### src/rtl/jump_arc_controller.sv
// Jump arc controller: a debounced button press launches a rise / hang / fall height trajectory.
// Define JUMP_BUFFER_EN to chain a press made during FALL straight into the next jump.
module jump_arc_controller #(
    parameter int unsigned HEIGHT_W        = 6,
    parameter int unsigned MAX_HEIGHT      = 24,
    parameter int unsigned STEP_CYCLES     = 270_000,
    parameter int unsigned HANG_STEPS      = 4,
    parameter int unsigned DEBOUNCE_CYCLES = 270_000
) (
    input  logic                clk,
    input  logic                rst,
    input  logic                btn1,
    input  logic                freeze,
    output logic [HEIGHT_W-1:0] height,
    output logic                airborne,
    output logic                landed
);

    localparam int unsigned StepW = (STEP_CYCLES > 1) ? $clog2(STEP_CYCLES) : 1;
    localparam int unsigned DbW   = (DEBOUNCE_CYCLES > 1) ? $clog2(DEBOUNCE_CYCLES) : 1;
    localparam int unsigned HangW = (HANG_STEPS > 1) ? $clog2(HANG_STEPS) : 1;

    localparam logic [StepW-1:0]    StepLast = StepW'(STEP_CYCLES - 1);
    localparam logic [DbW-1:0]      DbLast   = DbW'(DEBOUNCE_CYCLES - 1);
    localparam logic [HangW-1:0]    HangLast = HangW'((HANG_STEPS > 0) ? HANG_STEPS - 1 : 0);
    localparam logic [HEIGHT_W-1:0] MaxH     = HEIGHT_W'(MAX_HEIGHT);
    localparam logic [HEIGHT_W-1:0] OneH     = HEIGHT_W'(1);

    typedef enum logic [1:0] {StIdle, StRise, StHang, StFall} state_e;

    logic           sync1_q, sync2_q;
    logic           db_level_q, db_prev_q;
    logic [DbW-1:0] db_cnt_q;
    logic           warm_q, armed_q;
    logic           press;

    // armed_q blocks presses until a real release is seen after reset, so a button
    // held through reset cannot launch a jump.
    always_ff @(posedge clk) begin
        if (rst) begin
            sync1_q    <= 1'b1;
            sync2_q    <= 1'b1;
            db_level_q <= 1'b1;
            db_prev_q  <= 1'b1;
            db_cnt_q   <= '0;
            warm_q     <= 1'b0;
            armed_q    <= 1'b0;
        end else begin
            sync1_q   <= btn1;
            sync2_q   <= sync1_q;
            db_prev_q <= db_level_q;
            warm_q    <= 1'b1;
            if (warm_q && sync1_q && sync2_q) begin
                armed_q <= 1'b1;
            end
            if (sync2_q == db_level_q) begin
                db_cnt_q <= '0;
            end else if (db_cnt_q == DbLast) begin
                db_level_q <= sync2_q;
                db_cnt_q   <= '0;
            end else begin
                db_cnt_q <= db_cnt_q + 1'b1;
            end
        end
    end

    assign press = armed_q & db_prev_q & ~db_level_q;

    state_e              state_q, state_d;
    logic [HEIGHT_W-1:0] height_q, height_d;
    logic [StepW-1:0]    step_q, step_d;
    logic [HangW-1:0]    hang_q, hang_d;
    logic                landed_q, landed_d;
    logic                tick, land_tick, chain;

    assign tick      = (step_q == StepLast);
    assign land_tick = (state_q == StFall) && tick && (height_q == OneH);

`ifdef JUMP_BUFFER_EN
    logic buf_q, buf_d;

    always_comb begin
        buf_d = buf_q;
        if (!freeze && state_q == StFall) begin
            if (land_tick) begin
                buf_d = 1'b0;
            end else if (press) begin
                buf_d = 1'b1;
            end
        end
    end

    always_ff @(posedge clk) begin
        if (rst) begin
            buf_q <= 1'b0;
        end else begin
            buf_q <= buf_d;
        end
    end

    // A press on the landing cycle itself also chains.
    assign chain = buf_q | press;
`else
    assign chain = 1'b0;
`endif

    always_comb begin
        state_d  = state_q;
        height_d = height_q;
        step_d   = step_q;
        hang_d   = hang_q;
        landed_d = 1'b0;
        if (!freeze) begin
            if (state_q != StIdle) begin
                step_d = tick ? '0 : step_q + 1'b1;
            end
            case (state_q)
                StIdle: begin
                    if (press) begin
                        state_d  = StRise;
                        step_d   = '0;
                        height_d = '0;
                    end
                end
                StRise: begin
                    if (tick) begin
                        height_d = height_q + 1'b1;
                        if (height_d == MaxH) begin
                            state_d = (HANG_STEPS == 0) ? StFall : StHang;
                            hang_d  = '0;
                        end
                    end
                end
                StHang: begin
                    if (tick) begin
                        if (hang_q == HangLast) begin
                            state_d = StFall;
                        end else begin
                            hang_d = hang_q + 1'b1;
                        end
                    end
                end
                StFall: begin
                    if (tick) begin
                        height_d = height_q - 1'b1;
                        if (land_tick) begin
                            landed_d = 1'b1;
                            state_d  = chain ? StRise : StIdle;
                        end
                    end
                end
                default: state_d = StIdle;
            endcase
        end
    end

    always_ff @(posedge clk) begin
        if (rst) begin
            state_q  <= StIdle;
            height_q <= '0;
            step_q   <= '0;
            hang_q   <= '0;
            landed_q <= 1'b0;
        end else begin
            state_q  <= state_d;
            height_q <= height_d;
            step_q   <= step_d;
            hang_q   <= hang_d;
            landed_q <= landed_d;
        end
    end

    assign height   = height_q;
    assign airborne = (state_q != StIdle);
    assign landed   = landed_q;

endmodule

### config.mk
export PLATFORM = ihp-sg13g2
export DESIGN_NAME = jump_arc_controller
export DESIGN_NICKNAME = d
export VERILOG_FILES = /design/src/rtl/jump_arc_controller.sv
export SDC_FILE = /design/constraint.sdc
export NUM_CORES = 1
export LEC_CHECK = 0
export ABC_AREA = 1
export CELL_PAD_IN_SITES_DETAIL_PLACEMENT = 1
export CELL_PAD_IN_SITES_GLOBAL_PLACEMENT = 2
export CORE_AREA = 30 30 142 228
export CTS_BUF_LIST = sg13g2_buf_4
export CTS_CLUSTER_SIZE = 6
export DETAILED_ROUTE_END_ITERATION = 10
export DIE_AREA = 0 0 172 258
export DONT_BUFFER_PORTS = 1
export MAX_ROUTING_LAYER = Metal4
export PLACE_DENSITY_LB_ADDON = 0.25
export RECOVER_POWER = 25
export SLEW_MARGIN = 10
export SYNTH_ARGS = -nofsm -noshare
export SYNTH_HDL_FRONTEND = slang
export SYNTH_SLANG_ARGS = --single-unit
### constraint.sdc
create_clock -name clk -period 1.8 [get_ports clk]
set_input_delay 0 -clock clk [delete_from_list [all_inputs] [get_ports clk]]
set_output_delay 0 -clock clk [all_outputs]
set_load 0.02 [all_outputs]
Yosys cells after proc, flatten, opt, wreduce, memory -nomap -nowiden
Index checks and enable logic that the tools add are counted.
{"block": "totals", "ram_bits": 0, "mem_bits_ro": 0, "word_cells": 78, "register_bits": 55, "mem_count": 0, "latch_bits": 0, "output_inout_bits": 8}
{"block": "op_classes", "n_eq_ne": 17, "shift": 0, "bitwise": 7, "reduce_logical": 14, "n_mul": 0, "muxes": 23, "order_cmp": 0, "div_mod_pow": 0, "add_sub_neg": 5}
{"operator": "$mux 19", "count": 4}
{"operator": "$add 19x1->19 const B", "count": 2}
{"operator": "$eq 19x19->1 const B", "count": 2}
{"operator": "$mux 2", "count": 11}
{"operator": "$mux 6", "count": 3}
{"operator": "$pmux 6 s3", "count": 1}
{"operator": "$ne 2x2->1 const B", "count": 8}
{"operator": "$pmux 2 s4", "count": 1}
{"operator": "$reduce_and 8->1", "count": 1}
{"operator": "$add 6x1->6 const B", "count": 1}
{"operator": "$eq 2x2->1 const B", "count": 3}
{"operator": "$eq 6x1->1 const B", "count": 1}
{"operator": "$eq 6x5->1 const B", "count": 1}
{"operator": "$reduce_and 6->1", "count": 1}
{"operator": "$sub 6x1->6 const B", "count": 1}
{"operator": "$not 1->1", "count": 5}
{"operator": "$reduce_and 5->1", "count": 1}
{"operator": "$logic_and 1x1->1", "count": 4}
{"operator": "$pmux 2 s2", "count": 1}
{"operator": "$reduce_bool 2->1", "count": 2}
{"operator": "$reduce_or 4->1", "count": 1}
{"operator": "$reduce_bool 3->1", "count": 1}
{"operator": "$reduce_or 3->1", "count": 1}
{"operator": "$add 2x1->2 const B", "count": 1}
{"operator": "other kinds (6)", "count": 8}

Logic depth before layout (Yosys ltp)
{"block": "logic_depth", "ltp_word": 6, "depth_mapped": 13, "mapped_depth_nobuf": 13}

Worst setup path before layout
No wires, ideal clock.
{"block": "synth_path", "path_kind": "reg-to-reg", "from": "reg db_cnt_q[0]", "to": "reg db_cnt_q[18]", "setup_ns": 0.120, "stages_incl_launch_ff": 13, "path_buffers": 0, "slack_ns": 0.452, "t_arrival_ns": 1.228, "cell_sequence": "dfrbpq_1 nand2_2 nor3_2 nand2_2 nor2_2 nand2_2 nor3_2 nand4_1 nor3_2 nand3_1 nand2_1 nand2_1 nor2_2"}
{"block": "synth_between", "elab_chain_len": 2, "elab_cells_between_ends": 3, "classes_between": "add/sub: 1; eq/ne: 1; reduce/logical: 1"}
{"item": "from (decl)", "line_no": "33", "source": "logic [DbW-1:0] db_cnt_q;"}
{"item": "from (signal assigned)", "line_no": "62", "source": "db_cnt_q <= db_cnt_q + 1'b1;"}
{"item": "parallel branches: the longest is 2 deep, another holds $add 19x1->19"}
Several ways; the timed one is not identified.
A chain may end at the register's enable or synchronous reset.

Worst setup path in the final report
{"block": "layout_path", "from": "reg db_cnt_q[1]", "to": "reg db_cnt_q[18]"}
The elaborated chain is that of the path after synthesis.

==> metrics.log <==
[metrics] Synth Flop Type: dfrbpq_1
[metrics] Fmax: 0.613 GHz
[metrics] starting density of the core: 24.4%
[metrics] # placed instances: 438
[metrics] Cell variety after synth: 26
[metrics] die span in y: 258 microns
[metrics] number of cell instances on the worst register-to-register path: 12
[metrics] Relative slew margins: 87.0%
[metrics] CP Capture Point: db_cnt_q[18]
[metrics] per-cell routed wire length: 22.9 microns
[metrics] average size of a mapped cell: 14.1 sq um
[metrics] shortest period the worst path allows: 1.63 ns
[metrics] die area: 44,400 sq um
[metrics] num tapcells: 0
[metrics] endpoint of the most critical register-to-register path: db_cnt_q[18]
[metrics] DRC violation count after routing: 0
[metrics] area of all sequential standard cells: 2700 sq um
[metrics] CTS H-tree lvls: 3
[metrics] maximum vdd ir drop: 0.00286 V
[metrics] area of the placeable core: 21,900 sq um
[metrics] CTS buffer count: 9
[metrics] routability congestion estimate: 0.586
[metrics] outcome: finished, final reports clean
[metrics] flop-to-flop setup slack: 0.17 ns
[metrics] CP startpoint kind: flop
[metrics] dpl cell area: 5780 sq um
[metrics] Worst R2R Start: db_cnt_q[1]
[metrics] post-layout instance area: 6070 sq um
[metrics] pin count of the biggest net entering global routing: 18
[metrics] number of detailed-route iterations in the first pass: 4
[metrics] Synth Register Bits: 55
[metrics] switching fraction of total power: 14.4%
[metrics] most area-consuming cells after synthesis: dfrbpq_1 (50%), nor2_1 (9.1%), nand2_1 (6.4%)
[metrics] post-route clock period utilization: 90.6%
[metrics] Psw: 309 uW
[metrics] Lkg Pwr: 0.951 uW
[metrics] worst hold-check path type: primary input to flop
[metrics] final standard cell utilization of the core: 27.7%
[metrics] count of vias placed by the detailed router: 2,525
[metrics] GRT Overall Usage: 4.80%
[metrics] Slew Viols, Final: 0
[metrics] fraction of layout instances using a drive strength above 1: 6.24%
[metrics] global route total overflow: 0
[metrics] Total Negative Setup Slacks: 0 ns
[metrics] multi-input combinational cell area: 2260 sq um
[metrics] clock sinks: 55
[metrics] clock input transition at the sequential cells of the worst setup and hold paths: 0.06 ns
[metrics] first-pass GRT wire length: 17.0 mm
[metrics] horizontal die dimension: 172 microns
[metrics] vias in the first global route: 2,641
[metrics] count of input and output buffers: 0
[metrics] proportion of power drawn by combinational gates: 1.9%
[metrics] filler cell count: 1,684
[metrics] most area-hungry cell type in the Yosys netlist: dfrbpq_1
[metrics] sequential group share of total power: 76.6%
[metrics] Critical Path AT: 1.75 ns
[metrics] total power divided by cell area: 353 nW/um^2
[metrics] worst-case hold slack: 0.0282 ns
[metrics] maximum count of clock buffers along a single path: 2
[metrics] DRC marker count from the first detailed-route iteration: 113
[metrics] most common cell in the netlist: nor2_1
[metrics] number of cells produced by synthesis: 378
[metrics] required time reported for the critical path endpoint: 1.92 ns
[metrics] CTS tree: built
[metrics] post-detailed-route count of antenna-violating nets: 0
[metrics] max-fanout violation count: 0
[metrics] num rows: 52
[metrics] proportion of netlist area held by the largest area contributor: 50.4%
[metrics] critical path class: flop to flop
[metrics] number of warning messages in the yosys log: 1
[metrics] final HPWL from detailed placement: 8.08 mm
[metrics] signed area change from the synthesized netlist to the final layout: 13.5%
[metrics] most frequent cells after synthesis: nor2_1 (67), inv_1 (62), dfrbpq_1 (55), nand2_1 (47), nor3_1 (24)
[metrics] number of antenna violations at the first check in global routing: 0
[metrics] Crit. Startpoint: db_cnt_q[1]
[metrics] routed wire length: 10.6 mm
[metrics] measured slew at the worst slew-check pin: 0.326 ns
[metrics] max-capacitance violation count: 0
[metrics] final count of hold timing violations: 0
[metrics] antenna cell count: 0
[metrics] CTS root buffer: buf_4
[metrics] final setup fails: 0
[metrics] final cell count without fillers: 465
[metrics] Internal: 1840 uW
[metrics] Clock Latency Late Sink: 0.25 ns
[metrics] kind of end point of the critical path: flop
[metrics] largest fanout on the critical path: 5
[metrics] post-DR vias/cell: 5.43
[metrics] final-stage net count: 470
[metrics] part of the power in the clock network: 21.5%
[metrics] sequential-to-total area share from yosys stat: 50.4%
[metrics] area of the mapped netlist: 5350 sq um
[metrics] Max Clock Skew: 0.00927 ns
[metrics] Top Ports: 12
critical path, cell delays in order (launching register included):
cell	delay [ns]
dfrbpq_1	0.20
nand2_2	0.08
nor3_2	0.14
nand2_2	0.08
nor2_2	0.09
nand2_2	0.07
nor3_2	0.16
nand4_1	0.17
nor3_2	0.20
nand3_1	0.14
nand2_1	0.05
nand2_1	0.06
nor2_2	0.04
kinds of logic (layout without fill, tap and decap cells):
kind of cell           count (synthesis)  count (layout)  share of synthesized area, %
AO/OA/AOI/OAI                         51              51                          9.46
XOR/XNOR                               2               2                         0.543
buffers and inverters                 68             101                          7.16
flip-flops                            55              55                          50.4
other                                  1              55                         0.136
AND/OR/NAND/NOR                      201             201                          32.3
flip-flops by register name (all words and copies together), names as in the netlist, 2 cells and up:
signal	cells
height	6
step_q	19
state_q	2
hang_q	2
db_cnt_q	19
layout by cell type (no fill, tap or decap):
| master | n |
|---|---|
| a21oi_1 | 19 |
| a221oi_1 | 6 |
| a22oi_1 | 6 |
| and2_1 | 2 |
| and3_1 | 4 |
| buf_1 | 25 |
| buf_2 | 1 |
| buf_4 | 9 |
| dfrbpq_1 | 54 |
| dfrbpq_2 | 1 |
| dlygate4sd3_1 | 3 |
| inv_1 | 63 |
| nand2_1 | 47 |
| nand2_2 | 7 |
| nand2b_1 | 5 |
| nand3_1 | 15 |
| nand3b_1 | 1 |
| nand4_1 | 10 |
| nor2_1 | 67 |
| nor2_2 | 4 |
| nor2b_1 | 3 |
| nor3_1 | 24 |
| nor3_2 | 6 |
| nor4_1 | 5 |
| o21ai_1 | 20 |
| or2_2 | 1 |
| tiehi | 55 |
| xnor2_1 | 1 |
| xor2_1 | 1 |
what timing repair did:
item                                    in CTS  in global routing
hold endpoints to repair                    20                  0
hold buffers                                 3                  0
setup buffers                                0                 12
gates resized for setup                      0                  1
endpoints found under the setup margin       0                  7
worst min-delay path by stage:
stage / from / end / cells past startpoint / slack (ns)
2_1_floorplan: btn1 / sync1_q / 1 / 0.1
5_1_grt: freeze / step_q[1] / 4 / 0.02
3_5_place_dp: rst / height[0] / 1 / 0.07
3_3_place_gp: rst / height[0] / 1 / 0.08
6_report: freeze / step_q[1] / 4 / 0.03
4_1_cts: freeze / hang_q[0] / 5 / 0.01
per-layer routing:
layer,global-route usage (%),wire length (microns)
Metal2,9.42,6420
Metal3,4.93,4150
Metal4,0,54
Metal5,-,0
per-stage QoR:
step / power, uW / setup slack (ns)
floorplan: 1690 / 0.452
global placement: 1700 / 0.132
detailed placement: 1700 / 0.102
CTS: 2180 / 0.0753
global route: 2230 / -0.0257
finish: 2150 / 0.170
power groups by stage:
stage	registers (uW)	clock network, uW	logic (uW)
3_3_place_gp	1670	0	31.1
3_5_place_dp	1670	0	31.1
5_1_grt	1640	537	50.2
6_report	1640	461	41.7
2_1_floorplan	1670	0	26.6
4_1_cts	1640	496	40.5
cell type report:
| type | instances | area share, % |
|---|---|---|
| multi-input cells | 254 | 37.3 |
| clock inverters | 1 | 0.0897 |
| tie cells | 55 | 6.58 |
| flip-flops and latches | 55 | 44.4 |
| inverters | 62 | 5.56 |
| repair buffers | 29 | 3.95 |
| clock buffers | 9 | 2.15 |
(Power assumes the default switching activity.)
